--- src/rtl/int2flt_core.sv ---
// int2flt_core: 16-bit integer to 16-bit float converter with an owned byte memory.
// Define INT2FLT_ROUND_EN for round-to-nearest-even; otherwise the fraction truncates.

module int2flt_mem (
  input  logic       clk,
  input  logic       we,
  input  logic [7:0] addr,
  input  logic [7:0] wdata,
  output logic [7:0] rdata
);

  logic [7:0] mem_core [256];

  always_ff @(posedge clk) begin
    if (we) mem_core[addr] <= wdata;
  end

  assign rdata = mem_core[addr];

endmodule

module int2flt_core (
  input  logic clk,
  input  logic reset,
  input  logic start,
  output logic done
);

  typedef enum logic [3:0] {
    IDLE, ARMED, RD_LO, RD_HI, ABS,
    NORM, ROUND, WR_LO, WR_HI, FIN
  } state_t;

  state_t      state;
  logic [7:0]  in_lo;
  logic [15:0] word;
  logic        sign;
  logic [15:0] mag;
  logic [4:0]  expo;
  logic [15:0] res;

  logic [7:0]  addr;
  logic        we;
  logic [7:0]  wdata;
  logic [7:0]  rdata;

  logic [15:0] mag_c;
  logic [4:0]  exp_r;
  logic [9:0]  frac_r;

  int2flt_mem data_mem1 (
    .clk   (clk),
    .we    (we),
    .addr  (addr),
    .wdata (wdata),
    .rdata (rdata)
  );

  always_comb begin
    addr  = 8'd0;
    we    = 1'b0;
    wdata = res[7:0];
    unique case (1'b1)
      state == RD_LO: addr = 8'd0;
      state == RD_HI: addr = 8'd1;
      state == WR_LO: begin
        addr = 8'd2;
        we   = 1'b1;
      end
      state == WR_HI: begin
        addr  = 8'd3;
        we    = 1'b1;
        wdata = res[15:8];
      end
      default: addr = 8'd0;
    endcase
  end

  assign word  = {rdata, in_lo};
  assign mag_c = word[15] ? (~word + 16'd1) : word;

`ifdef INT2FLT_ROUND_EN
  logic [10:0] m;
  logic        g;
  logic        s;
  logic        l;
  logic        up;
  logic [11:0] m_r;
  logic        unused_bit;

  assign m   = mag[15:5];
  assign g   = mag[4];
  assign s   = |mag[3:0];
  assign l   = mag[5];
  assign up  = g & (l | s);
  assign m_r = {1'b0, m} + {11'd0, up};
  assign unused_bit = m_r[10];

  // Carry out of the 11-bit significand renormalizes to 1.0 x 2^(e+1)
  always_comb begin
    exp_r  = expo;
    frac_r = m_r[9:0];
    if (m_r[11]) begin
      exp_r  = expo + 5'd1;
      frac_r = 10'd0;
    end
  end
`else
  logic [5:0] unused_bits;

  assign unused_bits = {mag[15], mag[4:0]};
  assign exp_r  = expo;
  assign frac_r = mag[14:5];
`endif

  always_ff @(posedge clk) begin
    if (reset) begin
      state <= IDLE;
      done  <= 1'b0;
      in_lo <= 8'd0;
      sign  <= 1'b0;
      mag   <= 16'd0;
      expo  <= 5'd0;
      res   <= 16'd0;
    end else begin
      unique case (state)
        IDLE: begin
          if (start) begin
            done  <= 1'b0;
            state <= ARMED;
          end
        end
        ARMED: begin
          if (!start) state <= RD_LO;
        end
        RD_LO: begin
          in_lo <= rdata;
          state <= RD_HI;
        end
        RD_HI: begin
          sign  <= word[15];
          mag   <= mag_c;
          expo  <= 5'd30;
          state <= ABS;
        end
        ABS: begin
          if (mag == 16'd0) begin
            res   <= {sign, 15'd0};
            state <= WR_LO;
          end else if (mag[15]) begin
            state <= ROUND;
          end else begin
            state <= NORM;
          end
        end
        NORM: begin
          mag  <= mag << 1;
          expo <= expo - 5'd1;
          if (mag[14]) state <= ROUND;
        end
        ROUND: begin
          res   <= {sign, exp_r, frac_r};
          state <= WR_LO;
        end
        WR_LO: state <= WR_HI;
        WR_HI: state <= FIN;
        FIN: begin
          done  <= 1'b1;
          state <= IDLE;
        end
        default: state <= IDLE;
      endcase
    end
  end

endmodule

--- config.mk ---
export PLATFORM = ihp-sg13g2
export DESIGN_NAME = int2flt_core
export DESIGN_NICKNAME = d
export VERILOG_FILES = /design/src/rtl/int2flt_core.sv
export SDC_FILE = /design/constraint.sdc
export NUM_CORES = 1
export LEC_CHECK = 0
export BUFFER_PORTS_ARGS = -buffer_cell sg13g2_buf_2
export CAP_MARGIN = 20
export CORE_UTILIZATION = 54
export CTS_CLUSTER_DIAMETER = 40
export DETAILED_ROUTE_END_ITERATION = 12
export PLACE_DENSITY = 0.82
export SLEW_MARGIN = 20
export SYNTH_ARGS = -nofsm -noshare
export SYNTH_HDL_FRONTEND = slang
export SYNTH_SLANG_ARGS = --single-unit
--- constraint.sdc ---
create_clock -name clk -period 1.6 [get_ports clk]
set_clock_uncertainty 0.05 [all_clocks]
set_input_delay 0.24 -clock clk [delete_from_list [all_inputs] [get_ports clk]]
set_output_delay 0.24 -clock clk [all_outputs]
set_load 0.01 [all_outputs]
## After elaboration in Yosys (flattened, before gate mapping)

Memory sizes are Yosys's and may differ from the RTL's.
Index checks and enable logic that the tools add are counted.

- Flip-flop bits (word level): 51
- Bits in writable memories: 2048
- Bits of input ports: 3
- Output and inout port bits: 1
- Word-level logic and storage cells: 51
- Memories: 1

Memories:

| memory | depth | bits a word | rd ports | clocked after memory_dff | wr ports | RTL line | source |
|---|---|---|---|---|---|---|---|
| data_mem1.mem_core | 256 | 8 | 1 | 0 | 1 | 12 | `logic [7:0] mem_core [256];` |

- $add $sub $neg: 2
- Equality and inequality tests: 13
- Muxes and demuxes: 18
- Bitwise logic cells: 1
- Reductions and logical operators: 9

Operators by type and width:

| cell | number |
|---|---|
| one-hot mux 16 bit (2 select lines) | 2 |
| one-hot mux 4 bit (9 select lines) | 1 |
| two-way mux 16 bit | 2 |
| adder 16 x 1 -> 16 bit (second input constant) | 1 |
| == test 4 x 3 -> 1 bit (second input constant) | 4 |
| logical NOT 16 bit | 1 |
| NOT 16 bit | 1 |
| two-way mux 4 bit | 3 |
| one-hot mux 5 bit (2 select lines) | 1 |
| == test 4 x 2 -> 1 bit (second input constant) | 2 |
| == test 4 bit (second input constant) | 2 |
| two-way mux 8 bit | 1 |
| != test 2 bit (second input constant) | 4 |
| one-hot mux 2 bit (3 select lines) | 1 |
| nonzero test 2 bit | 3 |
| subtractor 5 x 1 -> 5 bit (second input constant) | 1 |
| == test 4 x 1 -> 1 bit (second input constant) | 1 |
| logical NOT 4 bit | 1 |
| two-way mux 1 bit | 4 |
| two-way mux 2 bit | 2 |
| AND reduction 2 bit | 2 |
| AND reduction 3 bit | 1 |
| one-hot mux 1 bit (2 select lines) | 1 |
| OR reduction 2 bit | 1 |

## Logic depth before layout (Yosys ltp)

Gate-level depths: netlist (run 1).
An unclocked memory read counts as a cell.

- Word-level depth: 7
- Mapped depth: 8
- Depth with buffers taken out: 4

## By module

From an unflattened synthesis (run 1), not the netlist that was laid out.

- Cells, all modules: 6283
- Area, all modules: 182310.2 µm²

By module, submodules not included:

| module | instances | cells an instance | area an instance (µm²) | seq. area each (µm²) |
|---|---|---|---|---|
| int2flt_mem | 1 | 5972 | 177159.3 | 100329.1 |
| int2flt_core | 1 | 311 | 5150.9 | 2498.4 |

## Least setup slack after synthesis (run 1)

OpenSTA, ideal clock, no wires.

- Path type: flip-flop to flip-flop
- Start point: reg state[3]
- End point: reg mag[5]
- Setup time: 126 ps
- Data arrival time: 823 ps
- Data required time: 1424 ps
- Slack: 601 ps
- Cell stages (with the launch flop): 9
- Buffers on the path: 4
- Period minus slack after synthesis: 999 ps
- Cell sequence: dfrbpq_1 > buf_4 > nand3b_1 > buf_2 > nand2b_1 > buf_8 > buf_4 > nand3_1 > a21oi_1

- Cells in the longest elaborated chain, start to end: 5
- Elaborated cells on any way between the ends: 9
- Classes of those cells: eq/ne: 4; mux: 3; reduce/logical: 1; memory: 1

Ends and longest elaborated chain:

| what | RTL line | source |
|---|---|---|
| start, declared | 34 | `state_t state;` |
| start signal, assigned | 118 | `state <= IDLE;` |
| start signal, assigned | 130 | `state <= ARMED;` |
| start signal, assigned | 134 | `if (!start) state <= RD_LO;` |
| == test 4 bit (tied with other cells) | 70 | `state == WR_HI: begin` |
| one-hot mux 2 bit (3 select lines) | 63 | `unique case (1'b1)` |
| memory (256 x 8 bit) | - |  |
| two-way mux 16 bit | 80 | `assign mag_c = word[15] ? (~word + 16'd1) : word;` |
| one-hot mux 16 bit (2 select lines) | 126 | `unique case (state)` |
| end signal, assigned | 142 | `mag <= mag_c;` |
| end signal, assigned | 157 | `mag <= mag << 1;` |
| end, declared | 38 | `logic [15:0] mag;` |

Several ways; a longest one is shown, not always the timed one.
A chain may end at the register's enable or synchronous reset.

## Final worst setup path (run 1)

- Start point: reg state[2]
- End point: reg mag[5]

Same word-level chain as after synthesis.

==> results by group, run 1 <==
Cells and area
  • Fraction of layout instances using a drive strength above 1: 8.33%
  • P&R area growth vs syn: 4.22%
  • Net count of the finished layout: 182
  • Final-layout fill cell count: roughly 270
  • Diodes inserted: 0

Clock network
  • Clock tree from TritonCTS: done
  • Buffer levels on the longest clock path: 2
  • Worst-skew pair later-pin latency: 0.23 ns
  • Number of buffers inserted for hold repair after clock tree synthesis: 0
  • Post-cts sizing count: 0
  • Setup repair bufs after CTS: 0
  • Deepest level of the CTS H-tree: 3
  • Clock slew seen by the registers of the worst setup and hold paths: approximately 0.050 ns
  • CTS Buf Count: 9
  • Number of sinks driven by the clock tree: 29
  • Root buffer cell: buf_2

Timing
  • Least setup slack across all paths after layout: ~0.36 ns
  • Finish-stage setup viols: 0
  • Measured slew at the worst slew-check pin: between 0.3 and 0.4 ns
  • Number of pins exceeding their max-slew limit in the final report: 0
  • Total negative slack: 0 ns
  • Final critical path time including I/O delays and setup: 1.24 ns
  • Hold Violations, Final: 0
  • RSZ-0062 raised after global routing: no
  • Period utilisation layout: about 78%
  • Max-fanout violation count: 0
  • Max transition margin: 87.4%
  • F_max: roughly 0.8 GHz

Die
  • DIE HEIGHT: 105 um
  • Number of standard-cell rows in the floorplan: 18
  • Initial Util: 55.7%
  • DIE AREA: 0.0110 mm2
  • Top-Level Pins: 4
  • Die outline width: 105 um
  • Core Region: 0.00470 mm2
  • Tap Cells: 0

Run status
  • Outcome: finished clean

Yosys
  • Count of state elements after synthesis: 29
  • Sequential area share after synthesis: a little over half
  • Number of library cell types mapped by synthesis: 26
  • Yosys warnings: 3
  • Post-synth design cell area: 0.00262 mm2
  • Synth Area per Inst: around 17 um2
  • Mapped Cells: 150

Setup path
  • Cell chain of the critical path: nand3b_1 > nor2_2 > buf_1 > a22oi_1 > a21oi_1
  • Kind of capture point of the worst setup path: flip-flop
  • Biggest cell delay along the critical path: 0.26 ns
  • Master of the slowest instance on the critical path: dfrbpq_1
  • Maximum fanout along the worst path: 8
  • Required time of the worst setup path: between 1.5 and 2 ns
  • Kind of launch point of the worst setup path: flip-flop
  • Worst path buffer plus inverter count: 1
  • Delay-heaviest family, CP: simple AND/OR/NAND/NOR gates
  • CP Class: flip-flop to flip-flop
  • Crit path DAT: around 1.3 ns

Route
  • Metal3 WL post-DR: 1480 um
  • Remaining design rule violation count: 0
  • Wirelength per Cell: 19.3 um
  • Count of TritonRoute iterations in the first routing pass: 4
  • Antenna violation net count after detailed routing: 0
  • Post-detailed-route via-to-cell ratio: around 6.0
  • Number of DRC markers in iteration 0: between 50 and 60
  • Wire length reported by the detailed router: 3480 um
  • Detail Route Metal4 WL: 112 um
  • Vias: 1074
  • Metal2 routed wirelength after detailed routing: 1880 um

Global route
  • Aggregate global routing overflow: 0
  • Wire length of the first global-routing pass: about 6000 um
  • Pin count of the biggest net entering global routing: 9
  • Overall global routing resource usage: 5.12%
  • Via count of the first global-routing pass: 1045
  • Initial antenna violation count: 0

Job
  • Number of maximum-capacitance violations: 0

Placement
  • Routability cong.: 0.443
  • Quantity of I/O buffers inserted on ports: 3
  • DP Worst Slack: between 0.3 and 0.4 ns
  • DP HPWL: 2600 um

Power
  • Worst VDD drop: 2.42 mV
  • Leakage dissipation: roughly 0.13 uW
  • Power per Cell Area: just under 500 mW/mm2

Min path
  • Class of the tightest hold or removal check: input port to flip-flop
## state kept, by name, summed over array words and instances, names as in the netlist
signal  flops
in_lo       8
state       4
done        1
mag        16
## where the power goes
group	switching (uW)	internal, uW
registers	8.77	988
logic	53.3	26.4
clock network	162	116
## final timing paths
path | start | slack [ns] | end | cells after the start
worst max-delay path | state[2]$_SDFFE_PP0P_ | 0.36 | mag[5]$_SDFFE_PP0P_ | 5
worst min-delay path | reset | 0.13 | mag[1]$_SDFFE_PP0P_ | 2
worst max register to register | state[2]$_SDFFE_PP0P_ | 0.36 | mag[5]$_SDFFE_PP0P_ | 5
worst min register to register | in_lo[1]$_SDFFE_PP0P_ | 0.23 | in_lo[1]$_SDFFE_PP0P_ | 1
## area by class of cell
class,count,area [um2],share of cell area (%)
clock buffer,9,81.6,2.99
sequential,29,1420,52.0
tie,29,210,7.71
inverter,4,21.8,0.797
timing repair buffer,12,92.5,3.39
multi-input combinational,94,887,32.5
clock inverter,3,16.3,0.598
## synthesized netlist by cell type (all sizes together)
master	count	share of area, %
dfrbpq	29	54
a21oi	22	7.6
buf	22	11
nand3	19	6.6
nand2	10	2.8
and2	9	3.1
a22oi	7	2.9
nor2	5	1.8
inv	4	0.83
nor3	4	1.4
nor4	4	1.7
nand2b	3	1.0
nand3b	2	0.97
nor2b	2	0.69
o21ai	2	0.69
a221oi	1	0.55
and4	1	0.55
nand4	1	0.42
tiehi	1	0.28
xnor2	1	0.55
xor2	1	0.55
## through the flow
step	utilization (%)	power (uW)	instance area, um2	std cells	hold WS [ns]
6_report	58.1	1350	2730	180	0.132
5_1_grt	58.1	1400	2730	180	0.105
4_1_cts	58.1	1360	2730	180	0.119
3_5_place_dp	56.0	1090	2630	168	0.221
3_3_place_gp	56.0	1090	2630	168	0.216
2_1_floorplan	-	1110	2820	178	0.205
## metal layers
metal | track usage, % | vias up | part of all wire (%)
Metal3 | 7.48 | 33 | 43
Metal2 | 13.9 | 480 | 54
Metal4 | 0 | 0 | 3.2
Metal1 | - | 561 | -
Metal5 | 0 | - | 0
## logic make-up (layout without fill, tap and decap cells)
family | after synthesis | after routing | synth area share [%]
DFF | 29 | 29 | 54.2
other | 1 | 29 | 0.277
AOI/OAI and AO/OA | 32 | 32 | 11.8
and+or+nand+nor | 60 | 60 | 21.0
buffers and inverters | 26 | 28 | 11.6
xor gates and xnor gates | 2 | 2 | 1.11
## cell usage in the layout (no fill, tap or decap)
master / count
nand2_1: 10
nor2_2: 3
o21ai_1: 2
a21oi_1: 22
nand4_1: 1
nor4_1: 4
a221oi_1: 1
xor2_1: 1
tiehi: 29
nor2b_1: 2
and4_1: 1
buf_2: 12
buf_1: 9
nand2b_1: 3
nor2_1: 2
a22oi_1: 7
xnor2_1: 1
nor3_1: 4
dfrbpq_1: 29
inv_1: 7
nand3_1: 19
nand3b_1: 2
and2_1: 9
Note: power is estimated with default switching activity, not from simulation.
==> run 2: changes to the inputs <==
Settings changed: CORE_UTILIZATION 54 to 45, PLACE_DENSITY 0.82 to 0.73.
Clock period 1.6 ns to 1 ns, I/O delays scaled along.
==> results by group, run 2 (synthesis results as in run 1) <==
Setup path
  • Kind of launch point of the worst setup path: flip-flop
  • Cell chain of the critical path: buf_2 > xor2_1 > o21ai_1 > nand3_1 > a221oi_1
  • CP Class: flip-flop to flip-flop
  • Kind of capture point of the worst setup path: flip-flop
  • Biggest cell delay along the critical path: 0.20 ns (-0.06 ns)
  • Delay-heaviest family, CP: compound AO/OA/AOI/OAI gates
  • Required time of the worst setup path: 1.02 ns (-0.63 ns)
  • Master of the slowest instance on the critical path: dfrbpq_2
  • Crit path DAT: 1.01 ns (-0.28 ns)
  • Maximum fanout along the worst path: 5 (-3)
  • Worst path buffer plus inverter count: 1 (unchanged)

Route
  • Number of DRC markers in iteration 0: 46 (-18%)
  • Metal2 routed wirelength after detailed routing: 2230 um (+19%)
  • Wirelength per Cell: 20.4 um (+5.5%)
  • Remaining design rule violation count: 0 (unchanged)
  • Vias: 1051 (-2.1%)
  • Metal3 WL post-DR: 1560 um (+5.2%)
  • Wire length reported by the detailed router: 3890 um (+12%)
  • Count of TritonRoute iterations in the first routing pass: 4 (unchanged)
  • Detail Route Metal4 WL: 99 um (-12%)
  • Antenna violation net count after detailed routing: 0 (unchanged)
  • Post-detailed-route via-to-cell ratio: 5.50 (-7.8%)

Timing
  • RSZ-0062 raised after global routing: yes
  • Max transition margin: 91.9% (+4.5 points)
  • Number of pins exceeding their max-slew limit in the final report: 0 (unchanged)
  • Final hold slack: 0.0614 ns (-0.0709 ns)
  • Max-fanout violation count: 0 (unchanged)
  • Total negative slack: 0 ns (unchanged)
  • Period utilisation layout: 98.6% (+21 points)
  • Finish-stage setup viols: 0 (unchanged)
  • Final critical path time including I/O delays and setup: 0.986 ns (-0.256 ns)
  • F_max: 1.01 GHz (+26%)
  • Measured slew at the worst slew-check pin: 0.203 ns (-0.113 ns)
  • Hold Violations, Final: 0 (unchanged)

Die
  • Initial Util: 48.1% (-7.6 points)
  • Tap Cells: 0 (unchanged)
  • Core Region: 0.00545 mm2 (+16%)
  • DIE HEIGHT: 111 um (+6.4%)
  • DIE AREA: 0.0124 mm2 (+13%)
  • Number of standard-cell rows in the floorplan: 19 (+1)
  • Die outline width: 111 um (+6.4%)
  • Top-Level Pins: 4 (unchanged)

Placement
  • Routability cong.: 0.436 (-1.8%)
  • Quantity of I/O buffers inserted on ports: 3 (unchanged)
  • DP HPWL: 2790 um (+7.2%)

Cells and area
  • Fraction of layout instances using a drive strength above 1: 20.4% (+12 points)
  • Leading registers by flop count: mag (16), in_lo (8), state (4)
  • P&R area growth vs syn: 13.4%
  • Highest-count cells in the layout ignoring fill and taps: tiehi, dfrbpq_1, a21oi_1
  • Net count of the finished layout: 193 (+6.0%)
  • Diodes inserted: 0 (unchanged)
  • Number of flip-flops in the largest register: 16 (unchanged)
  • Most common library cell in the layout ignoring fill and taps: tiehi
  • Register containing the most flip-flops in the final layout: mag
  • Fin util: 54.5% (-3.5 points)

Global route
  • Pin count of the biggest net entering global routing: 9 (unchanged)
  • Aggregate global routing overflow: 0 (unchanged)
  • Via count of the first global-routing pass: 1090 (+4.3%)
  • Initial antenna violation count: 0 (unchanged)
  • Wire length of the first global-routing pass: 6330 um (+5.8%)
  • Overall global routing resource usage: 4.74% (-0.38 points)

Run status
  • Outcome: finished clean

Clock network
  • Root buffer cell: buf_4
  • Worst-skew pair later-pin latency: 0.22 ns (about the same)
  • Number of buffers inserted for hold repair after clock tree synthesis: 0 (unchanged)
  • Deepest level of the CTS H-tree: 3 (unchanged)
  • CTS Buf Count: 9 (unchanged)
  • Number of sinks driven by the clock tree: 29 (unchanged)
  • Buffer levels on the longest clock path: 2 (unchanged)
  • Clock slew seen by the registers of the worst setup and hold paths: 0.04 ns (about the same)
  • Clock tree from TritonCTS: done

Min path
  • Class of the tightest hold or removal check: input port to flip-flop

Power
  • Worst VDD drop: 4.12 mV (+70%)
  • Power per Cell Area: 796 mW/mm2 (+61%)
  • Leakage dissipation: 0.171 uW (+31%)

Job
  • Number of maximum-capacitance violations: 0 (unchanged)
run 2: power breakdown:
group | switching [uW] | total, uW | internal [uW]
registers | 9.18 | 1600 | 1590
logic | 98.5 | 157 | 58.4
clock network | 271 | 608 | 337
run 2: final cells by class:
| type | instances | area (um2) |
|---|---|---|
| Tie cell | 29 | 210 |
| Timing Repair Buffer | 23 | 209 |
| Multi-Input combinational cell | 94 | 949 |
| Sequential cell | 29 | 1430 |
| Fill cell | 295 | 2480 |
| Inverter | 4 | 21.8 |
| Clock inverter | 3 | 16.3 |
| Clock buffer | 9 | 131 |
run 2: per-layer routing:
metal / vias up / share of wire, % / GRT usage (%)
Metal1: 584 / - / -
Metal5: - / 0 / 0
Metal2: 439 / 57 / 12.3
Metal3: 28 / 40 / 7.31
Metal4: 0 / 2.5 / 0
run 2: final timing paths:
| path | from | to | slack, ns | cells past startpoint |
|---|---|---|---|---|
| max | state[0]$_SDFFE_PP0P_ | state[0]$_SDFFE_PP0P_ | 0.01 | 5 |
| min | reset | state[3]$_SDFFE_PP0P_ | 0.06 | 2 |
| max reg2reg | state[0]$_SDFFE_PP0P_ | state[0]$_SDFFE_PP0P_ | 0.01 | 5 |
| min reg2reg | in_lo[5]$_SDFFE_PP0P_ | in_lo[5]$_SDFFE_PP0P_ | 0.22 | 1 |
run 2: repair_timing:
item | 4_1_cts | 5_1_grt
pin swaps | 0 | 6
cloned | 0 | 0
endpoints found under the setup margin | 2 | 26
setup buffers | 1 | 3
hold endpoints to repair | 0 | 0
resized for setup | 1 | 18
run 2: per-stage QoR:
| step | power (uW) | cell area, um2 | std cells | worst slack, ns |
|---|---|---|---|---|
| global placement | 1750 | 2710 | 175 | -0.0233 |
| detailed placement | 1760 | 2710 | 175 | -0.0198 |
| floorplan | 1780 | 2820 | 178 | 0.00133 |
| global route | 2460 | 2970 | 191 | -0.0510 |
| finish | 2360 | 2970 | 191 | 0.0136 |
| CTS | 2370 | 2880 | 188 | 0.0170 |
==> run 3: changes to the inputs <==
Settings changed: ABC_CLOCK_PERIOD_IN_PS from default to 1000, HOLD_SLACK_MARGIN from default to 0.1.
==> results by group, run 3 (synthesis results as in run 1) <==
Run status
  • Outcome: finished clean

Timing
  • Final critical path time including I/O delays and setup: 0.981 ns (-0.00552 ns)
  • Period utilisation layout: 98.1% (-0.55 points)
  • Finish-stage setup viols: 0 (unchanged)
  • Final hold slack: 0.147 ns (+0.0853 ns)
  • Measured slew at the worst slew-check pin: 0.203 ns (+0.000137 ns)
  • Number of pins exceeding their max-slew limit in the final report: 0 (unchanged)
  • Hold Violations, Final: 0 (unchanged)
  • F_max: 1.02 GHz (+0.56%)
  • Max-fanout violation count: 0 (unchanged)
  • Max transition margin: 91.9% (about the same)
  • RSZ-0062 raised after global routing: yes

Global route
  • Initial antenna violation count: 0 (unchanged)
  • Wire length of the first global-routing pass: 6360 um (+0.57%)
  • Overall global routing resource usage: 4.77% (+0.025 points)
  • Via count of the first global-routing pass: 1095 (+0.46%)
  • Aggregate global routing overflow: 0 (unchanged)
  • Pin count of the biggest net entering global routing: 9 (unchanged)

Setup path
  • CP Class: flip-flop to flip-flop
  • Worst reg2reg startpoint: state[0]$_SDFFE_PP0P_
  • Kind of capture point of the worst setup path: flip-flop
  • End of the worst register-to-register path: state[0]$_SDFFE_PP0P_
  • Maximum fanout along the worst path: 5 (unchanged)
  • Kind of launch point of the worst setup path: flip-flop
  • Worst Reg-to-Reg Cells: 5 (unchanged)
  • R2r setup slk: 0.02 ns (about the same)
  • Crit path DAT: 1.01 ns (about the same)
  • Required time of the worst setup path: 1.03 ns (about the same)

Die
  • Core Region: 0.00545 mm2 (unchanged)
  • Top-Level Pins: 4 (unchanged)
  • DIE HEIGHT: 111 um (unchanged)
  • Initial Util: 48.1% (unchanged)
  • Number of standard-cell rows in the floorplan: 19 (unchanged)
  • Tap Cells: 0 (unchanged)
  • DIE AREA: 0.0124 mm2 (unchanged)
  • Die outline width: 111 um (unchanged)

Job
  • Number of maximum-capacitance violations: 0 (unchanged)

Cells and area
  • P&R area growth vs syn: 14.0%
  • Fraction of layout instances using a drive strength above 1: 20.3% (-0.11 points)
  • Multi-input gate area in the final layout: 949 um2 (unchanged)
  • Final-layout fill cell count: 294 (-0.34%)
  • Highest-count cells in the layout ignoring fill and taps: tiehi, dfrbpq_1, a21oi_1
  • Diodes inserted: 0 (unchanged)
  • Sequential cell area in the final layout: 0.00143 mm2 (unchanged)
  • Register containing the most flip-flops in the final layout: mag
  • Most common library cell in the layout ignoring fill and taps: tiehi
  • Leading registers by flop count: mag (16), in_lo (8), state (4)
  • Net count of the finished layout: 194 (+0.52%)
  • Number of flip-flops in the largest register: 16 (unchanged)

Route
  • Antenna violation net count after detailed routing: 0 (unchanged)
  • Vias: 1058 (+0.67%)
  • Count of TritonRoute iterations in the first routing pass: 4 (unchanged)
  • Wire length reported by the detailed router: 3920 um (+0.57%)
  • Number of DRC markers in iteration 0: 50 (+8.7%)
  • Wirelength per Cell: 20.4 um (about the same)
  • Post-detailed-route via-to-cell ratio: 5.51 (+0.14%)
  • Remaining design rule violation count: 0 (unchanged)

Clock network
  • Clock tree from TritonCTS: done
  • Number of sinks driven by the clock tree: 29 (unchanged)
  • Clock slew seen by the registers of the worst setup and hold paths: 0.04 ns (about the same)
  • Root buffer cell: buf_4
  • Buffer levels on the longest clock path: 2 (unchanged)
  • CTS Buf Count: 9 (unchanged)
  • Deepest level of the CTS H-tree: 3 (unchanged)
  • Worst-skew pair later-pin latency: 0.22 ns (about the same)

Power
  • Worst VDD drop: 4.12 mV (about the same)
  • Overall Power: 2370 uW (+0.21%)
  • Leakage dissipation: 0.170 uW (-0.46%)
  • Power per Cell Area: 794 mW/mm2 (-0.34%)

Min path
  • Hold Path Depth: 3 (+1)
  • Worst min-delay path endpoint: state[0]$_SDFFE_PP0P_
  • Class of the tightest hold or removal check: input port to flip-flop
  • Startpoint of the lowest-slack hold path: start

Placement
  • DP HPWL: 2790 um (unchanged)
  • Routability cong.: 0.436 (unchanged)
  • Quantity of I/O buffers inserted on ports: 3 (unchanged)
run 3: metrics by stage:
step | setup slack [ns] | cell area (um2) | TNS (ns) | utilization, % | instances
3_3_place_gp | -0.0233 | 2710 | -0.0233 | 49.8 | 175
3_5_place_dp | -0.0198 | 2710 | -0.0198 | 49.8 | 175
4_1_cts | 0.0170 | 2890 | 0 | 53.1 | 189
6_report | 0.0192 | 2990 | 0 | 54.8 | 192
2_1_floorplan | 0.00133 | 2820 | 0 | - | 178
5_1_grt | -0.0510 | 2990 | -0.169 | 54.8 | 192
run 3: worst max-delay path: stages, from the launching register on:
cell and delay, ns:
dfrbpq_2 0.20, buf_2 0.10, xor2_1 0.11, o21ai_1 0.10
nand3_1 0.13, a221oi_1 0.15
run 3: power by group:
group	switching, uW	total [uW]	internal (uW)
Sequential	9.18	1600	1590
Combinational	98.8	159	60.5
Clock	274	611	337
Total	382	2370	1990
run 3: routing by layer:
metal / vias up / track usage (%) / routed length, um
Metal1: 587 / - / -
Metal2: 447 / 12.4 / 2290
Metal3: 24 / 7.33 / 1550
Metal4: 0 / 0 / 73
Metal5: - / 0 / 0
run 3: area by class of cell:
class | count | share of cell area (%)
inverters | 4 | 0.729
tie cells | 29 | 7.05
multi-input cells | 94 | 31.8
repair buffers | 24 | 7.53
clock inverters | 3 | 0.547
clock buffers | 9 | 4.37
flip-flops and latches | 29 | 48.0
run 3: how the worst max path moves through the flow:
stage / start / slack [ns] / depth (start not counted) / endpoint
2_1_floorplan: state[3]$_SDFFE_PP0P_ / 0.001 / 8 / mag[5]$_SDFFE_PP0P_
3_3_place_gp: mag[15]$_SDFFE_PP0P_ / -0.02 / 4 / state[1]$_SDFFE_PP0P_
3_5_place_dp: mag[15]$_SDFFE_PP0P_ / -0.02 / 4 / state[1]$_SDFFE_PP0P_
4_1_cts: state[0]$_SDFFE_PP0P_ / 0.02 / 5 / state[0]$_SDFFE_PP0P_
5_1_grt: state[2]$_SDFFE_PP0P_ / -0.05 / 5 / state[0]$_SDFFE_PP0P_
6_report: state[0]$_SDFFE_PP0P_ / 0.02 / 5 / state[0]$_SDFFE_PP0P_
run 3: repair_timing:
item / CTS / global route
hold buffers: 1 / 0
setup buffers: 1 / 3
resized for setup: 1 / 18
endpoints found under the hold margin: 3 / 0
pin swaps: 0 / 6
setup endpoints to repair: 2 / 26
